--- src/rtl/interrupt_controller.sv ---
// Timer interrupt controller: accepts one enabled timer request at an instruction
// boundary, pushes the 14-bit return PC (low byte first), then loads the vector.
module interrupt_controller #(
  parameter logic [13:0] VEC_OCF1A = 14'h00E,
  parameter logic [13:0] VEC_TOV1  = 14'h012,
  parameter logic [13:0] VEC_OCF0  = 14'h014,
  parameter logic [13:0] VEC_TOV0  = 14'h016
) (
  input  logic        clk,
  input  logic        rst,
  input  logic [7:0]  tifr,
  input  logic [7:0]  timsk,
  input  logic        sreg_i,
  input  logic        boundary,
  input  logic [13:0] pc,
  input  logic [15:0] sp,
  output logic        irq_pending,
  output logic        busy,
  output logic        mem_we,
  output logic [15:0] mem_addr,
  output logic [7:0]  mem_wdata,
  output logic        sp_dec,
  output logic        pc_load,
  output logic [13:0] pc_vector,
  output logic        clear_i,
  output logic [7:0]  flag_clear
);

  typedef enum logic [1:0] {IDLE, PUSH_LO, PUSH_HI, VECTOR} state_t;

  state_t      state_q, state_d;
  logic [13:0] ret_pc_q, ret_pc_d;
  logic [15:0] sp_lat_q, sp_lat_d;
  logic [7:0]  win_q, win_d;
  logic [7:0]  req;
  logic [7:0]  winner;
  logic [13:0] win_vec;
  logic        accept;

  assign req         = tifr & timsk & 8'b0001_0111;
  assign irq_pending = (|req) & sreg_i & (state_q == IDLE);
  assign accept      = irq_pending & boundary;

  // Fixed priority, lowest vector address wins; winner kept one-hot.
  always_comb begin
    winner = '0;
    if (req[4])      winner = 8'h10;
    else if (req[2]) winner = 8'h04;
    else if (req[1]) winner = 8'h02;
    else if (req[0]) winner = 8'h01;
  end

  always_comb begin
    win_vec = '0;
    case (win_q)
      8'h10:   win_vec = VEC_OCF1A;
      8'h04:   win_vec = VEC_TOV1;
      8'h02:   win_vec = VEC_OCF0;
      8'h01:   win_vec = VEC_TOV0;
      default: win_vec = '0;
    endcase
  end

  always_ff @(posedge clk) begin
    if (rst) begin
      state_q  <= IDLE;
      ret_pc_q <= '0;
      sp_lat_q <= '0;
      win_q    <= '0;
    end else begin
      state_q  <= state_d;
      ret_pc_q <= ret_pc_d;
      sp_lat_q <= sp_lat_d;
      win_q    <= win_d;
    end
  end

  always_comb begin
    state_d    = state_q;
    ret_pc_d   = ret_pc_q;
    sp_lat_d   = sp_lat_q;
    win_d      = win_q;
    busy       = 1'b0;
    mem_we     = 1'b0;
    mem_addr   = '0;
    mem_wdata  = '0;
    sp_dec     = 1'b0;
    pc_load    = 1'b0;
    pc_vector  = '0;
    clear_i    = 1'b0;
    flag_clear = '0;
    case (state_q)
      IDLE: begin
        if (accept) begin
          state_d  = PUSH_LO;
          ret_pc_d = pc;
          sp_lat_d = sp;
          win_d    = winner;
        end
      end
      PUSH_LO: begin
        busy      = 1'b1;
        mem_we    = 1'b1;
        mem_addr  = sp_lat_q;
        mem_wdata = ret_pc_q[7:0];
        sp_dec    = 1'b1;
        state_d   = PUSH_HI;
      end
      PUSH_HI: begin
        busy      = 1'b1;
        mem_we    = 1'b1;
        mem_addr  = sp_lat_q - 16'd1;
        mem_wdata = {2'b00, ret_pc_q[13:8]};
        sp_dec    = 1'b1;
        state_d   = VECTOR;
      end
      VECTOR: begin
        busy       = 1'b1;
        pc_load    = 1'b1;
        pc_vector  = win_vec;
        clear_i    = 1'b1;
        flag_clear = win_q;
        state_d    = IDLE;
      end
      default: state_d = IDLE;
    endcase
  end

endmodule

--- config.mk ---
export PLATFORM = asap7
export DESIGN_NAME = interrupt_controller
export DESIGN_NICKNAME = d
export VERILOG_FILES = /design/src/rtl/interrupt_controller.sv
export SDC_FILE = /design/constraint.sdc
export NUM_CORES = 1
export LEC_CHECK = 0
export BUFFER_PORTS_ARGS = -buffer_cell BUFx4_ASAP7_75t_R
export CAP_MARGIN = 40
export CORE_MARGIN = 1.2
export CORE_UTILIZATION = 40
export CORNER = BC
export DETAILED_ROUTE_END_ITERATION = 8
export GPL_ROUTABILITY_DRIVEN = 0
export PLACE_DENSITY_LB_ADDON = 0.1
export SLEW_MARGIN = 20
export SYNTH_ARGS = -nofsm -noshare
export SYNTH_HDL_FRONTEND = slang
export SYNTH_SLANG_ARGS = --single-unit
--- constraint.sdc ---
# times in ps, capacitances in fF
create_clock -name clk -period 250 [get_ports clk]
set_clock_uncertainty 15 [all_clocks]
set_input_delay 50 -clock clk [delete_from_list [all_inputs] [get_ports clk]]
set_output_delay 50 -clock clk [all_outputs]
set_load 1 [all_outputs]
-- Word level (Yosys, flattened, before mapping)
Cells that the tools add are included.
- $add $sub $neg: 1
- reductions and logical operators: 5
- eq/ne operators: 8
- bitwise logic cells: 4
- muxes and demuxes: 14
- operator list (operator ; number):
    case mux 16 bit (2 select lines) ; 1
    case mux 5 bit (4 select lines) ; 1
    two-way mux 8 bit ; 2
    case mux 8 bit (2 select lines) ; 1
    subtractor 16 x 1 -> 16 bit, second input constant ; 1
    two-way mux 14 bit ; 1
    equality test 8 x 1 -> 1 bit, second input constant ; 1
    equality test 8 x 2 -> 1 bit, second input constant ; 1
    equality test 8 x 3 -> 1 bit, second input constant ; 1
    equality test 8 x 5 -> 1 bit, second input constant ; 1
    case mux 2 bit (4 select lines) ; 1
    AND 5 bit ; 1
    equality test 2 bit, second input constant ; 2
    two-way mux 1 bit ; 4
    two-way mux 2 bit ; 2
    OR reduction 4 bit ; 1
    AND 1 bit ; 3
    two-way mux 3 bit ; 1
    OR reduction 3 bit ; 1
    equality test 2 x 1 -> 1 bit, second input constant ; 1
    logical NOT 2 bit ; 1
    != test 2 bit, second input constant ; 1
    AND reduction 2 bit ; 1
    OR reduction 2 bit ; 1
- flip-flop bits (word level): 40
- output and inout bits: 52

-- Longest topological paths before layout
Gate-level depths: netlist of run 1.
- depth after elaboration: 7
- mapped depth: 6
- gate-level depth less buffers: 4

-- Least setup slack after synthesis of run 1
OpenSTA, ideal clock, no wires.
- path type: register -> output
- from: register sp_lat_q[2]
- to: output port mem_addr[14]
- cell stages (with the launch flop): 6
- path buffers: 1
- data required time: 185.0 ps
- arrival time: 166.9 ps
- path slack: 18.1 ps
- path through: DFFHQNx1 -> AND5x2 -> BUFx6f -> AND5x1 -> XNOR2x2 -> AND2x4
- longest elaborated chain between the ends: 2
- RTL lines (item ; line ; RTL):
    start: declaration ; 33 ; logic [15:0] sp_lat_q, sp_lat_d;
    start signal: assignment ; 73 ; sp_lat_q <= sp_lat_d;
    subtractor 16 x 1 -> 16 bit ; 112 ; mem_addr = sp_lat_q - 16'd1;
    case mux 16 bit (2 select lines) ; 92 ; case (state_q)
    end: declaration ; 20 ; output logic [15:0] mem_addr,
No other way between the ends.

-- Worst setup path in the final report of run 1
- from: register sp_lat_q[2]
- to: output port mem_addr[6]
Same word-level chain as after synthesis.

==> results of run 1 <==
## through the flow
stage	worst slack [ps]	area, sq um	util [%]	total power [mW]	hold slack (ps)
after floorplan	18.1	32.1	-	0.436	39.8
after global placement	14.8	40.9	53.7	0.491	42.9
after detailed placement	14.2	40.9	53.7	0.491	42.5
after CTS	-24.0	43.9	57.7	0.629	18.5
after global routing	-28.3	44.1	58.0	0.653	17.2
final	-21.6	44.1	58.0	0.632	19.6
## cell type report
class | instances | area [sq um] | share of cell area (%)
multi-input combinational | 164 | 18.5 | 42.0
timing repair buffer | 110 | 11.7 | 26.6
sequential | 36 | 10.5 | 23.8
tap | 64 | 1.87 | 4.23
tie | 14 | 0.612 | 1.39
clock buffer | 7 | 0.598 | 1.36
inverter | 5 | 0.277 | 0.629
## placed cells by master, fill, tap and decap left out
cell      netlist  final
BUFx2          25      5
AND5x2          1      2
AND3x1         13     12
AND2x2         15      8
AO21x1          6      6
OR3x1           1      1
AND3x2          0      1
AOI21x1         3      3
OR4x2           1      1
BUFx4f          0      8
OAI22x1         8      8
AND5x1          4      3
XOR2x2          2      2
AND4x2          1      1
BUFx4           0     63
NOR2x1         10     10
XNOR2x2        11     11
TIELOx1         1     14
AO221x2         1      1
INVx1           4      3
INVx4           0      1
BUFx6f          5     17
AO222x2         1      1
OA211x2        31     31
OAI21x1         1      1
NAND2x2         1      3
INVx2           1      1
OR2x6           0      2
AND2x4          1      8
AND4x1          7      7
DFFHQNx1       36     36
BUFx3           6     24
NAND2x1        37     35
OA21x2          6      6
## worst max-delay path: stages, from the launching register on
cell,delay [ps]
DFFHQNx1,44
AND5x2,39
BUFx6f,17
AND3x1,18
XNOR2x2,25
AND2x4,13
BUFx6f,11
## sequential cells by signal, summed over array words and instances (netlist names)
name and cells:
sp_lat_q 16, ret_pc_q 14, win_q 4, state_q 2
## worst max-delay path by stage
stage	from	endpoint	depth (start not counted)	slack, ps
2_1_floorplan	sp_lat_q[2]	mem_addr[14]	5	18
3_3_place_gp	sp_lat_q[2]	mem_addr[6]	6	15
3_5_place_dp	sp_lat_q[2]	mem_addr[6]	6	14
4_1_cts	state_q[0]	mem_addr[6]	6	-24
5_1_grt	sp_lat_q[2]	mem_addr[6]	6	-28
6_report	sp_lat_q[2]	mem_addr[6]	6	-22
## report_power, final
group / total (mW) / internal [mW] / switching, mW
Sequential: 0.255 / 0.240 / 0.0153
Clock: 0.117 / 0.0462 / 0.0707
Combinational: 0.260 / 0.160 / 0.100
Total: 0.632 / 0.446 / 0.186
## layer usage
layer | global-route usage (%) | vias to the layer above | wire (microns)
M6 | 0 | 0 | 0
M7 | 0 | - | 0
M4 | 3.24 | 48 | 80
M3 | 11.0 | 149 | 270
M1 | - | 1004 | -
M2 | 15.3 | 1255 | 290
M5 | 2.79 | 0 | 47
## kinds of logic (layout without fill, tap and decap cells)
group	count (synthesis)	after routing	share of synthesized area [%]
simple gates	94	94	28.2
compound gates	57	57	21.3
flops	36	36	33.3
buf+inv	41	122	10.5
xor+xnor	13	13	6.61
other cells	1	14	0.139
## timing repair
item	in CTS	in global routing
setup buffers	7	4
setup endpoints to repair	28	27
cloned	2	0
pin swaps	12	12
hold buffers	0	0
resized for setup	49	12
==> metrics.csv, run 1 <==
metric;value;unit
Worst R2R Start;state_q[0];
PwrDens;14300;mW/mm^2
DIE HEIGHT;11.3;microns
fraction of layout cells with a size suffix above 1;58.6;%
failing checks;negative setup slack;
GR Overflow Total;0;
DRC viols;0;
Std-Cell Rows;32;
critical-path maximum fanout;7;
RSZ-0062 raised after global routing;true;
initial DRC count;52;
final hold vios;0;
TritonCTS clock tree;built;
dpl cells;383;
Vias/cell;6.14;
fin crit share;109;%
chip width;11.3;microns
Final #Nets;386;
HPWL after DPL;510;microns
mean post-synth cell area;0.130;sq um
vias in the first global route;2304;
Fmax achieved;3680;MHz
Crit path arrival time;207;ps
final wirelength;689;microns
Max-slew headroom;81.4;%
DRT antenna net count;0;
Pleak;32.4;nW
TNS Setup;-154;ps
synthesized cell area;31.5;sq um
routed via count;2456;
Ys Warns;1;
Post-synth ARST share;0;%
clk buf depth;2;
Max VDD drop;2.92;mV
n_diodes;0;
Netlist cell types;30;
WS Path Type;flip-flop to primary output;
crit end category;primary output;
Setup crit start kind;flip-flop;
#FFs+latches synth;36;
IO Count;102;
Hold EP;win_q[2];
status;finished, violations left;
most common cell in the netlist;NAND2x1;
final setup violating endpoints;12;
port bufs;79;
final setup margin;-21.6;ps
clock root cell;BUFx2;
Die ar.;127;sq um
core box area;76.0;sq um
Initial Util;41.5;%
Max Cap Violations;0;
Clock Latency Late Sink;37;ps
pin count of the biggest net entering global routing;45;
Hold/Removal Path Class;input port to flip-flop;
WP data required;185;ps
Worst-path clk slew;24;ps
Num CTS Buffers;5;
worst slew pin tran;59.6;ps
gr usage total;6.56;%
dominant cells by area after synthesis;DFFHQNx1, OA211x2, NAND2x1;
wire length per cell;1.72;microns
CTS sink count;36;
Hold Path Origin;rst;
top cells by count, synth;NAND2x1, DFFHQNx1, OA211x2;
H-tree depth;2;
Area Growth Syn to Fin;39.8;%
Reg2Reg Depth;7;
Hold Path Stages;3;
post-route minimum period;272;ps
top cell type by total area after synthesis;DFFHQNx1;
first-pass GRT wire length;1070;microns
area share of the largest cell type after synthesis;33.3;%
Detailed Routing Iterations Pass 1;2;
cell count after synthesis;242;
non-filler cells, final;400;
Max Slew Vio Count;0;
flop2flop setup slack;27;ps
dominant synthesized flop cell;DFFHQNx1;
RR Endpoint;win_q[2];
sequential-to-total area share from yosys stat;33.3;%
fill count;439;
No activity file was read; power rests on OpenSTA's default activity.
==> run 2, diff against run 1 <==
--- a/config.mk
+++ b/config.mk
@@ -7,6 +7,7 @@
 export LEC_CHECK = 0
 export BUFFER_PORTS_ARGS = -buffer_cell BUFx4_ASAP7_75t_R
 export CAP_MARGIN = 40
+export CORE_ASPECT_RATIO = 0.6
 export CORE_MARGIN = 1.2
 export CORE_UTILIZATION = 40
 export CORNER = BC
==> run 2 against run 1 <==
The flow still finishes with violations (negative setup slack). Combinational power hardly changed. Critical endpoint unchanged. Global-route usage is 0.52 points higher. Highest routed layer unchanged. Power up 3.3%. Flip-flop and latch count unchanged. Critical path type unchanged. Worst setup slack worse by 0.80 ps.
==> metrics.csv, run 2 (synthesis results as in run 1) <==
metric;value;unit
Clock Latency Late Sink;41;ps
pin count of the biggest net entering global routing;34;
Worst-path clk slew;16;ps
Num CTS Buffers;5;
Crit path arrival time;207;ps
n_diodes;0;
final setup margin;-22.4;ps
# hold bufs at CTS;0;
fin crit share;109;%
CTS sink count;36;
Fmax achieved;3670;MHz
port bufs;79;
Hold/Removal Path Class;input port to flip-flop;
Area Growth Syn to Fin;37.0;%
Detailed Routing Iterations Pass 1;4;
crit end category;primary output;
commonest cells after routing, fill and taps aside;BUFx4, NAND2x1, DFFHQNx1, OA211x2, BUFx3;
Largest register FFs;16;
DIE HEIGHT;9.28;microns
Power, Total;653;uW
Initial Util;42.7;%
Hold Path Stages;3;
status;finished, violations left;
DR WL M4;78;microns
final setup violating endpoints;24;
max incr delay on CP;42;ps
initial DRC count;56;
Setup crit start kind;flip-flop;
Die ar.;129;sq um
fin util;58.5;%
failing checks;negative setup slack;
clock root cell;BUFx4;
Worst path depth;6;
DP Area;40.4;sq um
clk buf depth;2;
TNS Setup;-233;ps
GR Overflow Total;0;
crit-path cells;AND5x2, BUFx6f, AND3x1, XNOR2x2, AND2x4, BUFx6f;
Max-slew headroom;83.6;%
Pleak;31.7;nW
final wirelength;724;microns
worst slew pin tran;52.6;ps
TritonCTS clock tree;built;
top routing layer used;M5;
post-route cell area;43.2;sq um
vias in the first global route;2351;
Reg2Reg Depth;6;
wire length per cell;1.88;microns
WS Path Type;flip-flop to primary output;
Buf/Inv on CP;2;
largest register by flop count;sp_lat_q;
first-pass GRT wire length;1160;microns
chip width;13.9;microns
routed via count;2542;
largest registers;sp_lat_q: 16 flops, ret_pc_q: 14 flops, win_q: 4 flops;
CP top delay family;simple AND/OR/NAND/NOR gates;
H-tree depth;2;
Vias/cell;6.60;
commonest non-fill, non-tap cell in the layout;BUFx4;
final hold vios;0;
Final #Nets;386;
Max VDD drop;3.29;mV
IO Count;102;
slowest CP cell;DFFHQNx1;
critical-path maximum fanout;6;
core box area;73.8;sq um
M2 Routed Length;334;microns
gr usage total;7.08;%
Max Slew Vio Count;0;
fraction of layout cells with a size suffix above 1;58.5;%
PwrDens;15100;mW/mm^2
RSZ-0062 raised after global routing;true;
M3 wire length;265;microns
WP data required;185;ps
Top cell by count, worst path;BUFx6f;
DRT antenna net count;0;
post-route minimum period;272;ps
DRC viols;0;
HPWL after DPL;535;microns
Max Cap Violations;0;
Std-Cell Rows;24;
run 2: cell types whose count changed in the layout (fill, tap and decap cells not counted), sizes merged:
cell / before / now
NAND2: 38 / 39
run 2: metal layers:
layer / vias up / global-route usage, %
M4: 61 / 3.82
M7: - / 0
M3: 172 / 10.5
M2: 1303 / 17.8
M5: 0 / 2.83
M6: 0 / 0
M1: 1006 / -
run 2: area by class of cell:
type                            instances  area (sq um)
Tie cell                               14         0.612
Multi-Input combinational cell        165          18.3
Tap cell                               48          1.40
Fill cell                             406          30.6
Clock buffer                            8         0.773
Timing Repair Buffer                  109          11.4
Sequential cell                        36          10.5
Inverter                                5         0.248
run 2: worst register-to-register path, stage by stage (launching register included):
cell and delay, ps:
DFFHQNx1 42, BUFx3 23, AND4x2 34, OAI21x1 15
BUFx6f 22, OR4x2 38, NAND2x1 10
run 2: power breakdown:
group | switching (mW) | internal, mW
clock | 0.0702 | 0.0677
combinational | 0.100 | 0.158
sequential | 0.0152 | 0.241
total | 0.186 | 0.467
run 2: worst paths after layout:
kind                     from     endpoint  slack, ps
setup / recovery  sp_lat_q[2]  mem_addr[6]        -22
hold / removal            rst     win_q[2]         16
setup reg to reg   state_q[0]     win_q[2]         43
hold reg to reg   ret_pc_q[7]  ret_pc_q[7]         43
run 2: what timing repair did:
action | 4_1_cts | 5_1_grt
setup buffers | 8 | 1
pin swaps | 13 | 8
resized for setup | 36 | 2
endpoints found under the setup margin | 29 | 30
cloned | 1 | 0
run 2: metrics by stage:
stage	cells	hold WS (ps)	worst slack, ps
after global placement	367	42.9	13.6
after global routing	385	15.1	-28.9
after detailed placement	367	42.8	13.4
final	385	16.4	-22.4
after CTS	384	15.9	-23.4
after floorplan	255	39.8	18.1
==> run 3, diff against run 2 <==
--- a/config.mk
+++ b/config.mk
@@ -14,6 +14,7 @@
 export DETAILED_ROUTE_END_ITERATION = 8
 export GPL_ROUTABILITY_DRIVEN = 0
 export PLACE_DENSITY_LB_ADDON = 0.1
+export RECOVER_POWER = 50
 export SLEW_MARGIN = 20
 export SYNTH_ARGS = -nofsm -noshare
 export SYNTH_HDL_FRONTEND = slang
==> run 3 against run 2 <==
The run still ends with negative setup slack unresolved. Power hardly changed. Cell area is 0.17% lower. Global-route usage stayed put. Largest cell class unchanged. Flip-flop and latch count unchanged. Critical path type unchanged. Die area is the same. Critical path depth stayed put. Clock power is essentially flat. Highest routed layer unchanged. Largest power group unchanged. Non-clock buffer count is the same.
==> metrics.csv, run 3 (synthesis results as in run 1) <==
metric;value;unit
largest registers;sp_lat_q: 16 flops, ret_pc_q: 14 flops, win_q: 4 flops;
CTS sink count;36;
DIE HEIGHT;9.28;microns
RSZ-0062 raised after global routing;true;
gr usage total;7.08;%
Logic pwr share;39.6;%
largest register by flop count;sp_lat_q;
core box area;73.8;sq um
DP Area;40.4;sq um
commonest non-fill, non-tap cell in the layout;BUFx4;
Hold/Removal Path Class;input port to flip-flop;
Area Growth Syn to Fin;36.8;%
DRT antenna net count;0;
Switching Fraction;28.4;%
worst slew pin tran;106;ps
sequential share of power;39.3;%
crit end category;primary output;
final setup violating endpoints;24;
Worst-path clk slew;15;ps
IO Count;102;
worst hold margin;16.4;ps
chip width;13.9;microns
port bufs;79;
dpl cells;367;
fin util;58.4;%
final wirelength;726;microns
WS Path Type;flip-flop to primary output;
Setup crit start kind;flip-flop;
HPWL after DPL;535;microns
Clock Latency Late Sink;41;ps
Setup WS pre-CTS;13.4;ps
final setup margin;-22.5;ps
wire length per cell;1.89;microns
Max Cap Violations;0;
status;finished, violations left;
WP data required;185;ps
TNS Setup;-236;ps
post-route minimum period;273;ps
fraction of layout cells with a size suffix above 1;58.5;%
critical-path maximum fanout;6;
final hold vios;0;
post-route cell area;43.1;sq um
Cell Int Power;467;uW
Max-slew headroom;66.9;%
Std-Cell Rows;24;
Max VDD drop;3.29;mV
Detailed Routing Iterations Pass 1;4;
non-filler cells, final;385;
TritonCTS clock tree;built;
n_diodes;0;
pin count of the biggest net entering global routing;34;
GR Overflow Total;0;
Max Slew Vio Count;0;
Power, Total;653;uW
fin crit share;109;%
Num CTS Buffers;5;
Fmax achieved;3670;MHz
first-pass GRT wire length;1160;microns
vias in the first global route;2351;
Pleak;31.6;nW
clock root cell;BUFx4;
Crit path arrival time;208;ps
commonest cells after routing, fill and taps aside;BUFx4, NAND2x1, DFFHQNx1, OA211x2, BUFx3;
initial DRC count;53;
Die ar.;129;sq um
H-tree depth;2;
clk buf depth;2;
Vias/cell;6.58;
failing checks;negative setup slack;
total net switching power;186;uW
Initial Util;42.7;%
clock power share;21.1;%
PwrDens;15100;mW/mm^2
Final #Nets;386;
routed via count;2532;
DRC viols;0;
Largest register FFs;16;
==> run 3: cell types whose count changed in the layout (fill, tap and decap cells not counted) <==
cell	before	now
BUFx6f	15	14
BUFx2	2	3
==> run 3: final cells by class <==
cell class | instances | area, sq um
tap | 48 | 1.40
multi-input combinational | 165 | 18.3
tie | 14 | 0.612
timing repair buffer | 109 | 11.3
inverter | 5 | 0.248
sequential | 36 | 10.5
fill | 407 | 30.7
clock buffer | 8 | 0.773
==> run 3: final timing paths <==
check / end / depth (start not counted) / start / slack (ps)
hold / removal: win_q[2] / 3 / rst / 16
hold reg to reg: ret_pc_q[7] / 2 / ret_pc_q[7] / 43
setup reg to reg: sp_lat_q[13] / 6 / state_q[0] / 19
setup / recovery: mem_addr[6] / 6 / sp_lat_q[2] / -23
==> run 3: layer usage <==
layer	vias to the layer above	part of all wire (%)	routed length, microns	global-route usage, %
M3	160	37	269	10.5
M2	1305	47	338	17.8
M6	0	0	0	0
M7	-	0	0	0
M1	1006	-	-	-
M4	61	9.9	72	3.82
M5	0	6.2	45	2.83
==> run 3: worst max-delay path, stage by stage, from the launching register on <==
cell and delay (ps):
DFFHQNx1 42, AND5x2 38, BUFx6f 17, AND3x1 19
XNOR2x2 25, AND2x4 13, BUFx6f 11
==> run 3: power by group through the flow <==
stage | clock (mW) | sequential [mW] | combinational, mW
finish | 0.138 | 0.256 | 0.259
global route | 0.147 | 0.257 | 0.271
CTS | 0.141 | 0.256 | 0.256
detailed placement | 0 | 0.264 | 0.228
global placement | 0 | 0.264 | 0.227
floorplan | 0 | 0.264 | 0.172
==> run 3: timing repair <==
action,4_1_cts,5_1_grt
pin swaps,13,8
setup buffers,8,1
cloned,1,0
gates resized for setup,36,2
hold buffers,0,0
endpoints found under the setup margin,29,30
